`config.mk`:
```
export PLATFORM = asap7
export DESIGN_NAME = z2_bus_master
export DESIGN_NICKNAME = d
export VERILOG_FILES = /design/src/rtl/z2_bus_master.sv
export SDC_FILE = /design/constraint.sdc
export NUM_CORES = 1
export LEC_CHECK = 0
export BUFFER_PORTS_ARGS = -buffer_cell BUFx2_ASAP7_75t_R
export CAP_MARGIN = 20
export CORE_AREA = 1 1 13.1 13.3
export CORNER = BC
export CTS_CLUSTER_DIAMETER = 10
export DETAILED_ROUTE_END_ITERATION = 10
export DIE_AREA = 0 0 14.1 14.3
export HOLD_SLACK_MARGIN = 15.0
export PLACE_DENSITY = 0.68
export SYNTH_ARGS = -nofsm -noshare
export SYNTH_HDL_FRONTEND = slang
export SYNTH_SLANG_ARGS = --single-unit
```
`constraint.sdc`:
```
# times in ps, capacitances in fF
create_clock -name MEMCLK -period 240 [get_ports MEMCLK]
set_input_delay 24 -clock MEMCLK [delete_from_list [all_inputs] [get_ports MEMCLK]]
set_output_delay 24 -clock MEMCLK [all_outputs]
set_load 2 [all_outputs]
```
`src/rtl/z2_bus_master.sv`:
```
// z2_bus_master: 68000 / Zorro II bus initiator.
// Arbitrates for the bus with BR_n/BG_n/BGACK_n, runs single-word
// AS_n/UDS_n/LDS_n/RW cycles for an on-card engine and chains back-to-back
// requests under one tenure up to MAX_BURST. All bus outputs are logical
// levels; the top level tristates the pins whenever BUS_OWNED is 0.
//
// Request handshake (req/ack): the requester raises req with we/addr/be/wdata
// stable and holds them until it sees ack high for one cycle. req is ignored
// in the cycle ack is high, so the requester may drop req, or present the
// next request, immediately after seeing ack. err is only meaningful with ack.
module z2_bus_master #(
    parameter int TIMEOUT_CYCLES = 256,
    parameter int MAX_BURST      = 4,
    parameter int SETUP_CYCLES   = 1
) (
    input  logic        MEMCLK,
    input  logic        RESET,
    input  logic        req,
    input  logic        we,
    input  logic [22:0] addr,
    input  logic [1:0]  be,
    input  logic [15:0] wdata,
    output logic        ack,
    output logic        err,
    output logic [15:0] rdata,
    output logic        BR_n,
    input  logic        BG_n,
    input  logic        BGACK_IN_n,
    output logic        BGACK_n,
    output logic        BUS_OWNED,
    output logic [22:0] ADDR_OUT,
    output logic        AS_n_OUT,
    output logic        UDS_n_OUT,
    output logic        LDS_n_OUT,
    output logic        RW_OUT,
    output logic        DATA_OE,
    output logic [15:0] DBUS_OUT,
    input  logic [15:0] DBUS_IN,
    input  logic        AS_n_IN,
    input  logic        DTACK_n,
    input  logic        BERR_n,
    output logic [2:0]  state_dbg
);

    localparam logic [2:0] ST_IDLE    = 3'd0;
    localparam logic [2:0] ST_ARB     = 3'd1;
    localparam logic [2:0] ST_SETUP   = 3'd2;
    localparam logic [2:0] ST_STROBE  = 3'd3;
    localparam logic [2:0] ST_WAIT    = 3'd4;
    localparam logic [2:0] ST_LATCH   = 3'd5;
    localparam logic [2:0] ST_TERM    = 3'd6;
    localparam logic [2:0] ST_RECOVER = 3'd7;

    localparam int TW = (TIMEOUT_CYCLES > 1) ? $clog2(TIMEOUT_CYCLES) : 1;
    localparam logic [TW-1:0] TO_LAST    = TW'(TIMEOUT_CYCLES - 1);
    localparam logic [3:0]    BURST_MAX  = 4'(MAX_BURST);
    localparam logic [1:0]    SETUP_LAST = 2'(SETUP_CYCLES - 1);

    logic [2:0]    state;
    logic [1:0]    setup_cnt;
    logic [TW-1:0] to_cnt;
    logic [3:0]    burst_cnt;
    logic          cur_we;
    logic [1:0]    cur_be;

    logic [4:0]    sync_meta;
    logic [4:0]    sync_out;
    logic          bg_n_s;
    logic          bgack_in_n_s;
    logic          as_n_in_s;
    logic          dtack_n_s;
    logic          berr_n_s;

    // Two-flop synchronizers for the asynchronous bus inputs, negated out of reset.
    always_ff @(posedge MEMCLK) begin
        if (RESET) begin
            sync_meta <= 5'b11111;
            sync_out  <= 5'b11111;
        end else begin
            sync_meta <= {BG_n, BGACK_IN_n, AS_n_IN, DTACK_n, BERR_n};
            sync_out  <= sync_meta;
        end
    end

    assign bg_n_s       = sync_out[4];
    assign bgack_in_n_s = sync_out[3];
    assign as_n_in_s    = sync_out[2];
    assign dtack_n_s    = sync_out[1];
    assign berr_n_s     = sync_out[0];
    assign state_dbg    = state;

    // Bus-cycle sequencer: arbitration, strobes, termination and tenure chaining.
    always_ff @(posedge MEMCLK) begin
        if (RESET) begin
            state     <= ST_IDLE;
            setup_cnt <= 2'd0;
            to_cnt    <= '0;
            burst_cnt <= 4'd0;
            cur_we    <= 1'b0;
            cur_be    <= 2'b00;
            ack       <= 1'b0;
            err       <= 1'b0;
            rdata     <= 16'h0000;
            BR_n      <= 1'b1;
            BGACK_n   <= 1'b1;
            BUS_OWNED <= 1'b0;
            ADDR_OUT  <= 23'h0;
            AS_n_OUT  <= 1'b1;
            UDS_n_OUT <= 1'b1;
            LDS_n_OUT <= 1'b1;
            RW_OUT    <= 1'b1;
            DATA_OE   <= 1'b0;
            DBUS_OUT  <= 16'h0000;
        end else begin
            ack <= 1'b0;
            err <= 1'b0;
            case (state)
                ST_IDLE: begin
                    if (req && !ack) begin
                        if (be == 2'b00) begin
                            // Nothing to strobe: refuse without touching the bus.
                            ack <= 1'b1;
                            err <= 1'b1;
                        end else begin
                            BR_n  <= 1'b0;
                            state <= ST_ARB;
                        end
                    end
                end
                ST_ARB: begin
                    // Grant alone is not enough: the previous master must have
                    // finished its cycle and dropped BGACK.
                    if (!bg_n_s && as_n_in_s && dtack_n_s && bgack_in_n_s) begin
                        BGACK_n   <= 1'b0;
                        BR_n      <= 1'b1;
                        BUS_OWNED <= 1'b1;
                        cur_we    <= we;
                        cur_be    <= be;
                        DBUS_OUT  <= wdata;
                        ADDR_OUT  <= addr;
                        RW_OUT    <= ~we;
                        DATA_OE   <= we;
                        setup_cnt <= 2'd0;
                        state     <= ST_SETUP;
                    end
                end
                ST_SETUP: begin
                    if (setup_cnt == SETUP_LAST) begin
                        AS_n_OUT <= 1'b0;
                        if (!cur_we) begin
                            UDS_n_OUT <= ~cur_be[1];
                            LDS_n_OUT <= ~cur_be[0];
                        end
                        state <= ST_STROBE;
                    end else begin
                        setup_cnt <= setup_cnt + 2'd1;
                    end
                end
                ST_STROBE: begin
                    // Write data strobes trail AS_n by one cycle so D[15:0] is settled.
                    if (cur_we) begin
                        UDS_n_OUT <= ~cur_be[1];
                        LDS_n_OUT <= ~cur_be[0];
                    end
                    to_cnt <= '0;
                    state  <= ST_STROBE + 3'd1;
                end
                ST_WAIT: begin
                    to_cnt <= to_cnt + 1'b1;
                    if (!berr_n_s || (dtack_n_s && to_cnt == TO_LAST)) begin
                        // BERR wins over a coincident DTACK; timeout ends the same way.
                        AS_n_OUT  <= 1'b1;
                        UDS_n_OUT <= 1'b1;
                        LDS_n_OUT <= 1'b1;
                        ack       <= 1'b1;
                        err       <= 1'b1;
                        burst_cnt <= burst_cnt + 4'd1;
                        state     <= ST_TERM;
                    end else if (!dtack_n_s) begin
                        state <= ST_LATCH;
                    end
                end
                ST_LATCH: begin
                    if (!cur_we) begin
                        rdata <= DBUS_IN;
                    end
                    AS_n_OUT  <= 1'b1;
                    UDS_n_OUT <= 1'b1;
                    LDS_n_OUT <= 1'b1;
                    ack       <= 1'b1;
                    burst_cnt <= burst_cnt + 4'd1;
                    state     <= ST_TERM;
                end
                ST_TERM: begin
                    // Address, RW and data were held through the strobe negation.
                    DATA_OE <= 1'b0;
                    state   <= ST_RECOVER;
                end
                default: begin
                    // RECOVER: let the target release DTACK/BERR before anything new.
                    if (!ack && dtack_n_s && berr_n_s) begin
                        if (req && be != 2'b00 && burst_cnt < BURST_MAX) begin
                            cur_we    <= we;
                            cur_be    <= be;
                            DBUS_OUT  <= wdata;
                            ADDR_OUT  <= addr;
                            RW_OUT    <= ~we;
                            DATA_OE   <= we;
                            setup_cnt <= 2'd0;
                            state     <= ST_SETUP;
                        end else if (req && be == 2'b00) begin
                            ack <= 1'b1;
                            err <= 1'b1;
                        end else begin
                            BGACK_n   <= 1'b1;
                            BUS_OWNED <= 1'b0;
                            RW_OUT    <= 1'b1;
                            burst_cnt <= 4'd0;
                            state     <= ST_IDLE;
                        end
                    end
                end
            endcase
        end
    end

endmodule
```
Word level (Yosys, flattened, before mapping)
Index checks and enable logic that the tools add are counted.
Widths: inputs -> output; s select.

cells by class
  bitwise gates (word level) = 8
  add/subtract/negate cells = 3
  div/mod/pow operators = 0
  shift operators = 0
  reductions and logical operators = 47
  $lt $le $gt $ge = 1
  equality and inequality tests = 22
  multipliers = 0
  multiplexer cells = 74

operators with widths
  kind                 count
  $mux 23              3
  $mux 16              3
  $pmux 23 s2          1
  $pmux 16 s2          1
  $mux 1               30
  $mux 3               9
  $pmux 3 s7           1
  $reduce_and 5->1     4
  $reduce_or 5->1      4
  $reduce_bool 3->1    6
  $mux 4               4
  $ne 2x2->1 const B   8
  $pmux 8 s2           1
  $reduce_and 4->1     4
  $mux 2               7
  $pmux 1 s4           3
  $pmux 4 s3           1
  $logic_and 1x1->1    10
  $pmux 1 s2           5
  $reduce_bool 2->1    5
  $eq 3x3->1 const B   3
  $ne 9x2->1 const B   1
  $pmux 1 s3           3
  $add 8x1->8 const B  1
  24 further kinds     37

word-level totals
  memories kept = 0
  word-level logic and storage cells = 176
  bits in writable memories = 0
  input bits = 66
  bits in registers = 95
  bits in latches = 0
  memory bits (read-only) = 0

Depth between registers and ports, before layout
Gate-level depths: netlist (run 1).

  depth after elaboration = 6
  mapped depth = 9
  depth with buffers taken out = 6

Worst setup path after synthesis (run 1)
OpenSTA, ideal clock, no wires.

  kind = flip-flop to flip-flop
  start point = register state[1], in the netlist state_dbg[1]
  end point = register ADDR_OUT[19]
  setup slack = 35.1 ps
  period minus slack after synthesis = 204.9 ps
  stages on the path, launching flop included = 10
  setup time = 15.2 ps
  arrival time = 189.7 ps
  path through = DFFHQNx1 -> BUFx6f -> NAND2x1 -> OR5x1 -> AO21x2 -> OR2x6 -> BUFx12f -> BUFx12f -> NAND2x1 -> OA211x2

on the way
  word-level cells in the longest chain between the ends = 4

ends and longest elaborated chain
  item                                      RTL line  text
  from (decl)                               59        logic [2:0] state;
  from (signal assigned)                    166       state <= ST_STROBE + 3'd1;
  $eq 3x3->1, or another cell as far along  117       case (state)
  $reduce_or 6->1 (no line)                 n/a
  $not 1->1 (no line)                       n/a
  $reduce_and 4->1 (no line)                n/a
  to (signal assigned)                      140       ADDR_OUT <= addr;
  to (signal assigned)                      206       ADDR_OUT <= addr;
  to (decl)                                 31        output logic [22:0] ADDR_OUT,

Several ways; a longest one is shown, not always the timed one.
A chain may end at the register's enable or synchronous reset.

Worst setup path in the final report (run 1)
  start point = register state[2], in the netlist state_dbg[2]
  end point = register DBUS_OUT[0]

on the way
  word-level cells in the longest chain between the ends = 4

ends and longest elaborated chain
  item                                      RTL line  text
  $eq 3x3->1, or another cell as far along  117
  $reduce_or 6->1 (no line)                 n/a
  $not 1->1 (no line)                       n/a
  $reduce_and 4->1 (no line)                n/a
  to (signal assigned)                      139       DBUS_OUT <= wdata;
  to (signal assigned)                      205       DBUS_OUT <= wdata;
  to (decl)                                 37        output logic [15:0] DBUS_OUT,

Several ways; a longest one is shown, not always the timed one.

==> summary.md, run 1 <==
| Metric | Value |
|---|---|
| Power per cell area | around 21000 mW/mm^2 |
| Slew @ Worst Pin | 81.3 ps |
| Post-synth top cells | 95 x DFFHQNx1, 85 x INVx1, 67 x NAND2x1, 67 x OA211x2, 34 x AO21x1 |
| Min-Delay Path Class | primary input to flop |
| Overflow after GRT | 0 |
| CP Max Fanout | 31 |
| Number of core rows | 45 |
| Sequential share of the synthesized area | 0.444 |
| Area leader, netlist | DFFHQNx1 |
| Fin crit period | 230 ps |
| M2 Usage GRT | 0.189 |
| Die H | 14.3 um |
| Slew Viols, Final | 0 |
| Clock skew | ~3.7 ps |
| Reg2reg end | DBUS_OUT[0] |
| Leakage | around 0.057 uW |
| CTS max path bufs | 2 |
| WL/cell | roughly 1.7 um |
| Crit path kind | flop to flop |
| WHS | ~17 ps |
| Routability cong. | around 0.57 |
| Setup crit start | state_dbg[2] |
| CP Capture Type | flop |
| R2R depth | 8 |
| CTS tree | built |
| Setup violations, final | 0 |
| Status | finished clean |
| Max-Cap Viols | 0 |
| Die area | 202 um^2 |
| CP endpoint | DBUS_OUT[0] |
| Final wirelength | 1490 um |
| Syn. warnings | 1 |
| M3 Use GR | 0.177 |
| IO Pins | 134 |
| Skew-Pair Late Insertion Delay | approximately 49 ps |
| Fmax | 4.35 GHz |
| Final Hold Viols | 0 |
| Number of global-route vias before repair | just over 5000 |
| CTS Root Cell | BUFx4 |
| H-Tree Depth | 3 |
| Largest family of logic cells by synthesized area | compound AO/OA/AOI/OAI gates |
| RSZ-0062 raised after global routing | false |
| Clk sink count | 95 |
| Post-route clock period utilization | 0.957 |
| Layout cell share with drive strength beyond 1 | 0.552 |
| Post-DRT Antenna Nets | 0 |
| Dpl hpwl | between 900 and 1000 um |
| Worst VDD drop | ~6000 uV |
| Vias per cell | about 6.3 |
| Ys flop type | DFFHQNx1 |
| Layout Utilization | 0.598 |
| Slew margin rel. | 0.746 |
| Adder-Cell Fraction of Synth Area | 0 |
| Syn Nets | about 550 |
| Largest net degree at the start of global routing | 50 |
| Die X-Extent | 14.1 um |
| Worst setup SP type | flop |
| Port bufs | 133 |
| Iteration-0 DRC count of the detailed router | between 100 and 150 |
| Synth cell types | 33 |
| Most common cell in the netlist | DFFHQNx1 |
| Reg clk slew, reported paths | ~22 ps |
| P&R area growth vs syn | 40.2% |
| Core area | between 100 and 150 um^2 |
| Setup_tns | 0 ps |
| GR Util All Layers | 0.0889 |
| Mapped Area | about 62 um^2 |
| First-pass detailed-route iteration total | 3 |
| DR vias | roughly 5400 |
| Share of flip-flops with an asynchronous set or reset | 0 |
| Nets@finish | 837 |
| Starting density of the core | 0.426 |
| Cells after Synth | a little under 500 |
| Number of post-CTS setup repair buffers | 0 |
| Busiest layer in global routing | M2 |
| FF+latch count, synth | 95 |
| Average size of a mapped cell | ~0.13 um^2 |
| Reg2Reg Setup Slack | 10 ps |
| Compound-gate portion of the synthesized area | 0.233 |
| Post-synthesis xor/xnor area fraction | 0.0129 |
| M4 usage | 0.0262 |
| Largest cells by area after synthesis | DFFHQNx1 44%, OA211x2 13%, NAND2x1 9.4% |
| DP Area | around 73 um^2 |
| CTS buffer count | 9 |
| Residual DRC | 0 |
| Simple-Gate Fraction of Synth Area | 0.200 |
| Worst Path Arrival | between 200 and 300 ps |
| Worst EP required | 282 ps |
| Layout Cell Area excl Fill | approximately 90 um^2 |
| Share of the synthesized area in the top cell type | 0.444 |
| ANT cells | 0 |
| First-pass GRT wire length | around 2300 um |
| R2R Path Start | state_dbg[2] |
-- power breakdown --
part	switching (uW)	leakage, uW	total (uW)	internal [uW]
clock	216	0.00233	490	274
sequential	36.5	0.0151	715	678
combinational	310	0.0398	626	316
total	563	0.0573	1830	1270
-- timing repair --
item                                   4_1_cts  5_1_grt
resized for setup                            0        0
endpoints found under the hold margin       76       15
hold buffers                               142       15
-- cell families (layout without fill, tap and decap cells) --
| kind of cell | count (synthesis) | in the layout |
|---|---|---|
| buf+inv | 119 | 407 |
| xor+xnor | 5 | 5 |
| flops | 95 | 95 |
| simple gates | 137 | 137 |
| compound gates | 132 | 132 |
-- how the worst min path moves through the flow --
| stage | start | end | slack, ps | cells after the start |
|---|---|---|---|---|
| after CTS | DBUS_IN[5] | rdata[5] | 15 | 4 |
| after global routing | addr[11] | ADDR_OUT[11] | 15 | 4 |
| after global placement | sync_meta[0] | sync_out[0] | 31 | 1 |
| after detailed placement | sync_meta[2] | sync_out[2] | 31 | 1 |
| final | DBUS_IN[11] | rdata[11] | 17 | 4 |
| after floorplan | BERR_n | sync_meta[0] | 29 | 1 |
-- layout by cell type (no fill, tap or decap), types with 4 or more instances in the layout --
master,instances
OR2x2,13
AND4x1,6
OA211x2,67
AND2x2,8
OAI21x1,4
OR3x1,15
BUFx6f,4
AO21x1,34
OA21x2,9
OR4x1,6
AOI21x1,10
NOR2x1,8
NAND2x1,67
BUFx4,9
BUFx3,11
BUFx2,290
DFFHQNx1,95
INVx1,85
AND3x1,8
-- stage by stage --
stage / instances / power (uW) / setup WS (ps)
final: 866 / 1830 / 10.3
after global routing: 866 / 1880 / 4.80
after CTS: 851 / 1830 / 16.3
after detailed placement: 693 / 1310 / 22.4
after global placement: 693 / 1300 / 27.5
after floorplan: 488 / 1210 / 35.1
-- state kept, by name (all words and copies together), names as in the netlist, 2 cells and up --
| register | count |
|---|---|
| ADDR_OUT | 23 |
| DBUS_OUT | 16 |
| rdata | 16 |
| to_cnt | 8 |
| sync_meta | 5 |
| sync_out | 5 |
| burst_cnt | 4 |
| state_dbg | 3 |
| cur_be | 2 |
| setup_cnt | 2 |
-- area by class of cell --
class | count | area (um^2)
Clock buffer | 13 | 2.35
Multi-Input combinational cell | 274 | 27.8
Timing Repair Buffer | 305 | 22.7
Sequential cell | 95 | 27.7
Fill cell | 706 | 58.9
Clock inverter | 3 | 0.467
Inverter | 86 | 3.79
Tap cell | 90 | 2.62
-- critical path: stages (launching register included) --
cell      delay (ps)
DFFHQNx1          45
NAND2x1           10
OR5x1             35
AO21x2            23
OR2x6             30
BUFx6f            25
NAND2x1           11
OA211x2           21
BUFx2             13
-- metal layers --
layer	wire length, um	vias up
M1	-	2181
M2	536	2826
M3	718	318
M4	144	88
M5	87	0
M6	0	0
M7	0	-
(Power assumes the default switching activity.)
==> run 2, diff against run 1 <==
==> config.mk (replaced) <==
export PLATFORM = asap7
export DESIGN_NAME = z2_bus_master
export DESIGN_NICKNAME = d
export VERILOG_FILES = /design/src/rtl/z2_bus_master.sv
export SDC_FILE = /design/constraint.sdc
export NUM_CORES = 1
export LEC_CHECK = 0
export BUFFER_PORTS_ARGS = -buffer_cell BUFx4_ASAP7_75t_R
export CAP_MARGIN = 20
export CORE_AREA = 1 1 12 12.2
export CORNER = BC
export CTS_CLUSTER_DIAMETER = 10
export DETAILED_ROUTE_END_ITERATION = 10
export DIE_AREA = 0 0 13 13.2
export HOLD_SLACK_MARGIN = 15.0
export PLACE_DENSITY = 0.8
export SYNTH_ARGS = -nofsm -noshare
export SYNTH_HDL_FRONTEND = slang
export SYNTH_SLANG_ARGS = --single-unit
==> summary.md, run 2 (same netlist as run 1, synthesis figures left out) <==
| Metric | Value |
|---|---|
| Cts hold-fix bufs | 134 (was 142) |
| Slew Viols, Final | 0 (unchanged) |
| Worst setup SP type | flop (unchanged) |
| Max-Cap Viols | 0 (unchanged) |
| Fmax | 4.56 GHz (was 4.35 GHz) |
| P_int | 1190 uW (was 1270 uW) |
| Dpl hpwl | 989 um (was 965 um) |
| WHS | 22.4 ps (was 16.9 ps) |
| Combinational share of power | 0.381 (was 0.342) |
| CTS buffer count | 9 (unchanged) |
| Slowest CP cell | DFFHQNx1 (unchanged) |
| Final Hold Viols | 0 (unchanged) |
| Worst EP required | 280 ps (was 282 ps) |
| Setup_tns | 0 ps (unchanged) |
| Number of core rows | 41 (was 45) |
| Nets@finish | 812 (was 837) |
| Slew margin rel. | 0.757 (was 0.746) |
| First-pass GRT wire length | 2400 um (was 2350 um) |
| CTS resizes | 0 (unchanged) |
| Top reg by flops | ADDR_OUT (unchanged) |
| CTS max path bufs | 2 (unchanged) |
| Sequential share of power | 0.408 (was 0.390) |
| Sw Pwr | 544 uW (was 563 uW) |
| CP Capture Type | flop (unchanged) |
| Slew @ Worst Pin | 77.6 ps (was 81.3 ps) |
| Number of global-route vias before repair | 5237 (was 5197) |
| Setup violations, final | 0 (unchanged) |
| Sw Share | 0.313 (was 0.307) |
| Layout cell share with drive strength beyond 1 | 0.535 (was 0.552) |
| Routability cong. | 0.553 (was 0.573) |
| H-Tree Depth | 3 (unchanged) |
| CTS tree | built (unchanged) |
| CP max stage delay | 42 ps (was 45 ps) |
| Regs by FF count | ADDR_OUT: 23 flops, DBUS_OUT: 16 flops, rdata: 16 flops (unchanged) |
| First-pass detailed-route iteration total | 4 (was 3) |
| CTS Root Cell | BUFx4 (unchanged) |
| CP Max Fanout | 30 (was 31) |
| FILL cells | 575 (was 706) |
| Non-filler cells in the finished layout | 831 (was 866) |
| Starting density of the core | 0.514 (was 0.426) |
| Residual DRC | 0 (unchanged) |
| WL M2 | 534 um (was 536 um) |
| Status | finished clean (unchanged) |
| Die X-Extent | 13 um (was 14.1 um) |
| Layout Utilization | 0.726 (was 0.598) |
| Worst VDD drop | 13400 uV (was 5920 uV) |
| Number of post-CTS setup repair buffers | 0 (unchanged) |
| Most frequent cells in the layout | 142 x BUFx4, 134 x BUFx2, 95 x DFFHQNx1, 85 x INVx1 (was 290 x BUFx2, 95 x DFFHQNx1, 85 x INVx1, 67 x NAND2x1, 67 x OA211x2) |
| Routed M3 length | 763 um (was 718 um) |
| Delay-heaviest family, CP | simple AND/OR/NAND/NOR gates (unchanged) |
| Crit path kind | flop to flop (unchanged) |
| Post-route clock period utilization | 0.913 (was 0.957) |
| Layout Cell Area excl Fill | 88.2 um^2 (was 87.4 um^2) |
| Iteration-0 DRC count of the detailed router | 122 (was 123) |
| DR WL M4 | 132 um (was 144 um) |
| GR Util All Layers | 0.107 (was 0.0889) |
| Final wirelength | 1510 um (was 1490 um) |
| Port bufs | 133 (unchanged) |
| Post-DRT Antenna Nets | 0 (unchanged) |
| Fin crit period | 219 ps (was 230 ps) |
| ANT cells | 0 (unchanged) |
| RSZ-0062 raised after global routing | false (unchanged) |
| Reg clk slew, reported paths | 21 ps (was 22 ps) |
| Clk sink count | 95 (unchanged) |
| Clock network power share | 0.211 (was 0.268) |
| CP bufs+invs | 2 (unchanged) |
| WL/cell | 1.81 um (was 1.72 um) |
| IO Pins | 134 (unchanged) |
| Vias per cell | 6.39 (was 6.25) |
| Placed cell count | 683 (was 693) |
| DR vias | 5308 (was 5413) |
| Core area | 121 um^2 (was 146 um^2) |
| Clock skew | 3.82 ps (was 3.74 ps) |
| Leakage | 0.0599 uW (was 0.0573 uW) |
| Skew-Pair Late Insertion Delay | 49 ps (about the same) |
| Min-Delay Path Class | primary input to flop (unchanged) |
| Worst Path Arrival | 259 ps (was 272 ps) |
| Max FFs per register | 23 (unchanged) |
| Die area | 172 um^2 (was 202 um^2) |
| DP Area | 76.6 um^2 (was 73.2 um^2) |
| Die H | 13.2 um (was 14.3 um) |
| Overflow after GRT | 0 (unchanged) |
| P&R area growth vs syn | 41.4% (was 40.2%) |
| Reg2Reg Setup Slack | 21 ps (was 10 ps) |
| Power per cell area | 19700 mW/mm^2 (was 20900 mW/mm^2) |
| Commonest non-fill, non-tap cell in the layout | BUFx4 (was BUFx2) |
| CP Cell Sequence | BUFx3 -> OR2x2 -> AO21x2 -> OR2x6 -> BUFx6f -> NAND2x1 -> OA211x2 (was NAND2x1 -> OR5x1 -> AO21x2 -> OR2x6 -> BUFx6f -> NAND2x1 -> OA211x2 -> BUFx2) |
| Largest net degree at the start of global routing | 41 (was 50) |
run 2: metrics by stage:
step	power [uW]	setup WS, ps
2_1_floorplan	1210	35.1
3_3_place_gp	1330	26.2
3_5_place_dp	1340	23.2
4_1_cts	1740	26.3
5_1_grt	1790	16.6
6_report	1740	20.9
run 2: metal layers:
| layer | vias to the layer above | global-route usage | part of all wire |
|---|---|---|---|
| M1 | 2129 | - | - |
| M2 | 2772 | 0.226 | 0.35 |
| M3 | 324 | 0.224 | 0.51 |
| M4 | 83 | 0.0302 | 0.088 |
| M5 | 0 | 0.0394 | 0.049 |
| M6 | 0 | 0 | 0 |
| M7 | - | 0 | 0 |
run 2: power groups by stage:
stage	sequential, uW	clock [uW]	combinational [uW]
final	710	366	662
after global placement	734	0	600
after global routing	712	389	686
after detailed placement	735	0	606
after CTS	710	369	657
after floorplan	729	0	478
run 2: cell type report:
type / instances / area (um^2) / area share
inverter: 86 / 3.79 / 0.0430
timing repair buffer: 280 / 24.7 / 0.280
multi-input combinational: 274 / 27.8 / 0.316
clock buffer: 12 / 1.59 / 0.0180
sequential: 95 / 27.7 / 0.314
tap: 82 / 2.39 / 0.0271
clock inverter: 2 / 0.146 / 0.00165
run 2: path summary, 6_finish.rpt:
path	start	end	cells past startpoint
max	state_dbg[1]	DBUS_OUT[13]	7
min	wdata[2]	DBUS_OUT[2]	4
max reg2reg	state_dbg[1]	DBUS_OUT[13]	7
min reg2reg	sync_meta[1]	sync_out[1]	1
run 2: worst min-delay path, stage by stage:
cell and delay [ps]:
BUFx2 10, BUFx4 17, BUFx2 12, OA211x2 21
==> run 3, diff against run 2 <==
--- a/config.mk
+++ b/config.mk
@@ -7,13 +7,12 @@
 export LEC_CHECK = 0
 export BUFFER_PORTS_ARGS = -buffer_cell BUFx4_ASAP7_75t_R
 export CAP_MARGIN = 20
-export CORE_AREA = 1 1 12 12.2
+export CORE_AREA = 1 1 13.6 13.8
 export CORNER = BC
 export CTS_CLUSTER_DIAMETER = 10
 export DETAILED_ROUTE_END_ITERATION = 10
-export DIE_AREA = 0 0 13 13.2
+export DIE_AREA = 0 0 14.6 14.8
 export HOLD_SLACK_MARGIN = 15.0
-export PLACE_DENSITY = 0.8
 export SYNTH_ARGS = -nofsm -noshare
 export SYNTH_HDL_FRONTEND = slang
 export SYNTH_SLANG_ARGS = --single-unit
==> summary.md, run 3 (same netlist as run 1, synthesis figures left out) <==
| Metric | Value |
|---|---|
| Sw Share | 0.310 (was 0.313) |
| CTS tree | built (unchanged) |
| Nets@finish | 814 (was 812) |
| Sequential share of power | 0.408 (about the same) |
| CP max stage delay | 41 ps (was 42 ps) |
| Power per cell area | 19600 mW/mm^2 (was 19700 mW/mm^2) |
| Core area | 159 um^2 (was 121 um^2) |
| Worst EP required | 281 ps (was 280 ps) |
| Non-filler cells in the finished layout | 845 (was 831) |
| Starting density of the core | 0.392 (was 0.514) |
| Residual DRC | 0 (unchanged) |
| Total power | 1740 uW (about the same) |
| Regs by FF count | ADDR_OUT: 23 flops, DBUS_OUT: 16 flops, rdata: 16 flops (unchanged) |
| CTS max path bufs | 2 (unchanged) |
| Max FFs per register | 23 (unchanged) |
| Max-Cap Viols | 0 (unchanged) |
| Die X-Extent | 14.6 um (was 13 um) |
| CP Max Fanout | 36 (was 30) |
| Sw Pwr | 539 uW (was 544 uW) |
| RSZ-0062 raised after global routing | false (unchanged) |
| Dpl hpwl | 1010 um (was 989 um) |
| Clock skew | 3.69 ps (was 3.82 ps) |
| Slew Viols, Final | 0 (unchanged) |
| Die area | 216 um^2 (was 172 um^2) |
| Setup_tns | 0 ps (unchanged) |
| Status | finished clean (unchanged) |
| Worst setup SP type | flop (unchanged) |
| Iteration-0 DRC count of the detailed router | 109 (was 122) |
| CTS resizes | 0 (unchanged) |
| First-pass detailed-route iteration total | 4 (unchanged) |
| Clk sink count | 95 (unchanged) |
| First-pass GRT wire length | 2270 um (was 2400 um) |
| Final Hold Viols | 0 (unchanged) |
| FILL cells | 802 (was 575) |
| Cts hold-fix bufs | 134 (unchanged) |
| Combinational share of power | 0.381 (about the same) |
| Delay-heaviest family, CP | simple AND/OR/NAND/NOR gates (unchanged) |
| Top reg by flops | ADDR_OUT (unchanged) |
| Commonest non-fill, non-tap cell in the layout | BUFx4 (unchanged) |
| Post-route clock period utilization | 0.937 (was 0.913) |
| Reg clk slew, reported paths | 20 ps (was 21 ps) |
| H-Tree Depth | 3 (unchanged) |
| CP Capture Type | flop (unchanged) |
| Number of global-route vias before repair | 5174 (was 5237) |
| DR vias | 5213 (was 5308) |
| Vias per cell | 6.17 (was 6.39) |
| P_int | 1200 uW (was 1190 uW) |
| Clock network power share | 0.211 (about the same) |
| GR Util All Layers | 0.0810 (was 0.107) |
| Worst Path Arrival | 266 ps (was 259 ps) |
| Worst VDD drop | 5150 uV (was 13400 uV) |
| CTS buffer count | 9 (unchanged) |
| WL/cell | 1.67 um (was 1.81 um) |
| Layout cell share with drive strength beyond 1 | 0.537 (was 0.535) |
| Most frequent cells in the layout | 142 x BUFx4, 134 x BUFx2, 95 x DFFHQNx1, 85 x INVx1 (unchanged) |
| CP bufs+invs | 2 (unchanged) |
| IO Pins | 134 (unchanged) |
| Leakage | 0.0599 uW (about the same) |
| Min-Delay Path Class | primary input to flop (unchanged) |
| Routability cong. | 0.557 (was 0.553) |
| Number of core rows | 47 (was 41) |
| Overflow after GRT | 0 (unchanged) |
| Die H | 14.8 um (was 13.2 um) |
| P&R area growth vs syn | 42.1% (was 41.4%) |
| Number of post-CTS setup repair buffers | 0 (unchanged) |
| Skew-Pair Late Insertion Delay | 49 ps (about the same) |
| Placed cell count | 697 (was 683) |
| Slew @ Worst Pin | 80.1 ps (was 77.6 ps) |
| Port bufs | 133 (unchanged) |
| Fin crit period | 225 ps (was 219 ps) |
| CTS Root Cell | BUFx4 (unchanged) |
| Setup violations, final | 0 (unchanged) |
| ANT cells | 0 (unchanged) |
| CP Cell Sequence | BUFx3 -> OR2x2 -> AO21x2 -> OR2x6 -> BUFx6f -> NAND2x1 -> OA211x2 (unchanged) |
| Final wirelength | 1420 um (was 1510 um) |
| Slew margin rel. | 0.750 (was 0.757) |
| Slowest CP cell | DFFHQNx1 (unchanged) |
| Crit path kind | flop to flop (unchanged) |
| Largest net degree at the start of global routing | 37 (was 41) |
| Fmax | 4.45 GHz (was 4.56 GHz) |
| Post-DRT Antenna Nets | 0 (unchanged) |
run 3: worst reg2reg max path, stage by stage (launching register included):
cell and delay (ps):
DFFHQNx1 41, BUFx3 26, OR2x2 27, AO21x2 21, OR2x6 30, BUFx6f 41, NAND2x1 13, OA211x2 20
run 3: metrics by stage:
| stage | instance area, um^2 | setup slack, ps | util | hold WS [ps] |
|---|---|---|---|---|
| after floorplan | 62.4 | 35.1 | - | 28.6 |
| after global placement | 77.1 | 19.5 | 0.485 | 30.6 |
| after detailed placement | 77.1 | 16.6 | 0.485 | 30.6 |
| after CTS | 88.6 | 17.3 | 0.557 | 21.0 |
| after global routing | 88.6 | 8.70 | 0.557 | 19.4 |
| final | 88.6 | 15.0 | 0.557 | 22.7 |
run 3: area by class of cell:
type                       count  area [um^2]  area share
multi-input combinational    274         27.8       0.314
sequential                    95         27.7       0.313
tap                           94         2.74      0.0309
clock inverter                 2        0.146     0.00165
inverter                      86         3.79      0.0428
clock buffer                  12         1.59      0.0179
timing repair buffer         282         24.8       0.280
run 3: power groups by stage:
| stage | combinational [uW] | clock [uW] | sequential (uW) |
|---|---|---|---|
| 4_1_cts | 662 | 371 | 709 |
| 3_3_place_gp | 610 | 0 | 734 |
| 2_1_floorplan | 478 | 0 | 729 |
| 5_1_grt | 688 | 387 | 712 |
| 3_5_place_dp | 612 | 0 | 734 |
| 6_report | 661 | 366 | 709 |
run 3: path summary, 6_finish.rpt:
check / start / end / slack, ps / cells past startpoint
setup / recovery: state_dbg[1] / ADDR_OUT[19] / 15 / 7
hold / removal: addr[17] / ADDR_OUT[17] / 23 / 4
setup reg to reg: state_dbg[1] / ADDR_OUT[19] / 15 / 7
hold reg to reg: sync_meta[2] / sync_out[2] / 31 / 1
run 3: metal layers:
layer	wire [um]	track usage
M5	62	0.0271
M7	0	0
M3	676	0.165
M6	0	0
M2	551	0.176
M4	125	0.0251
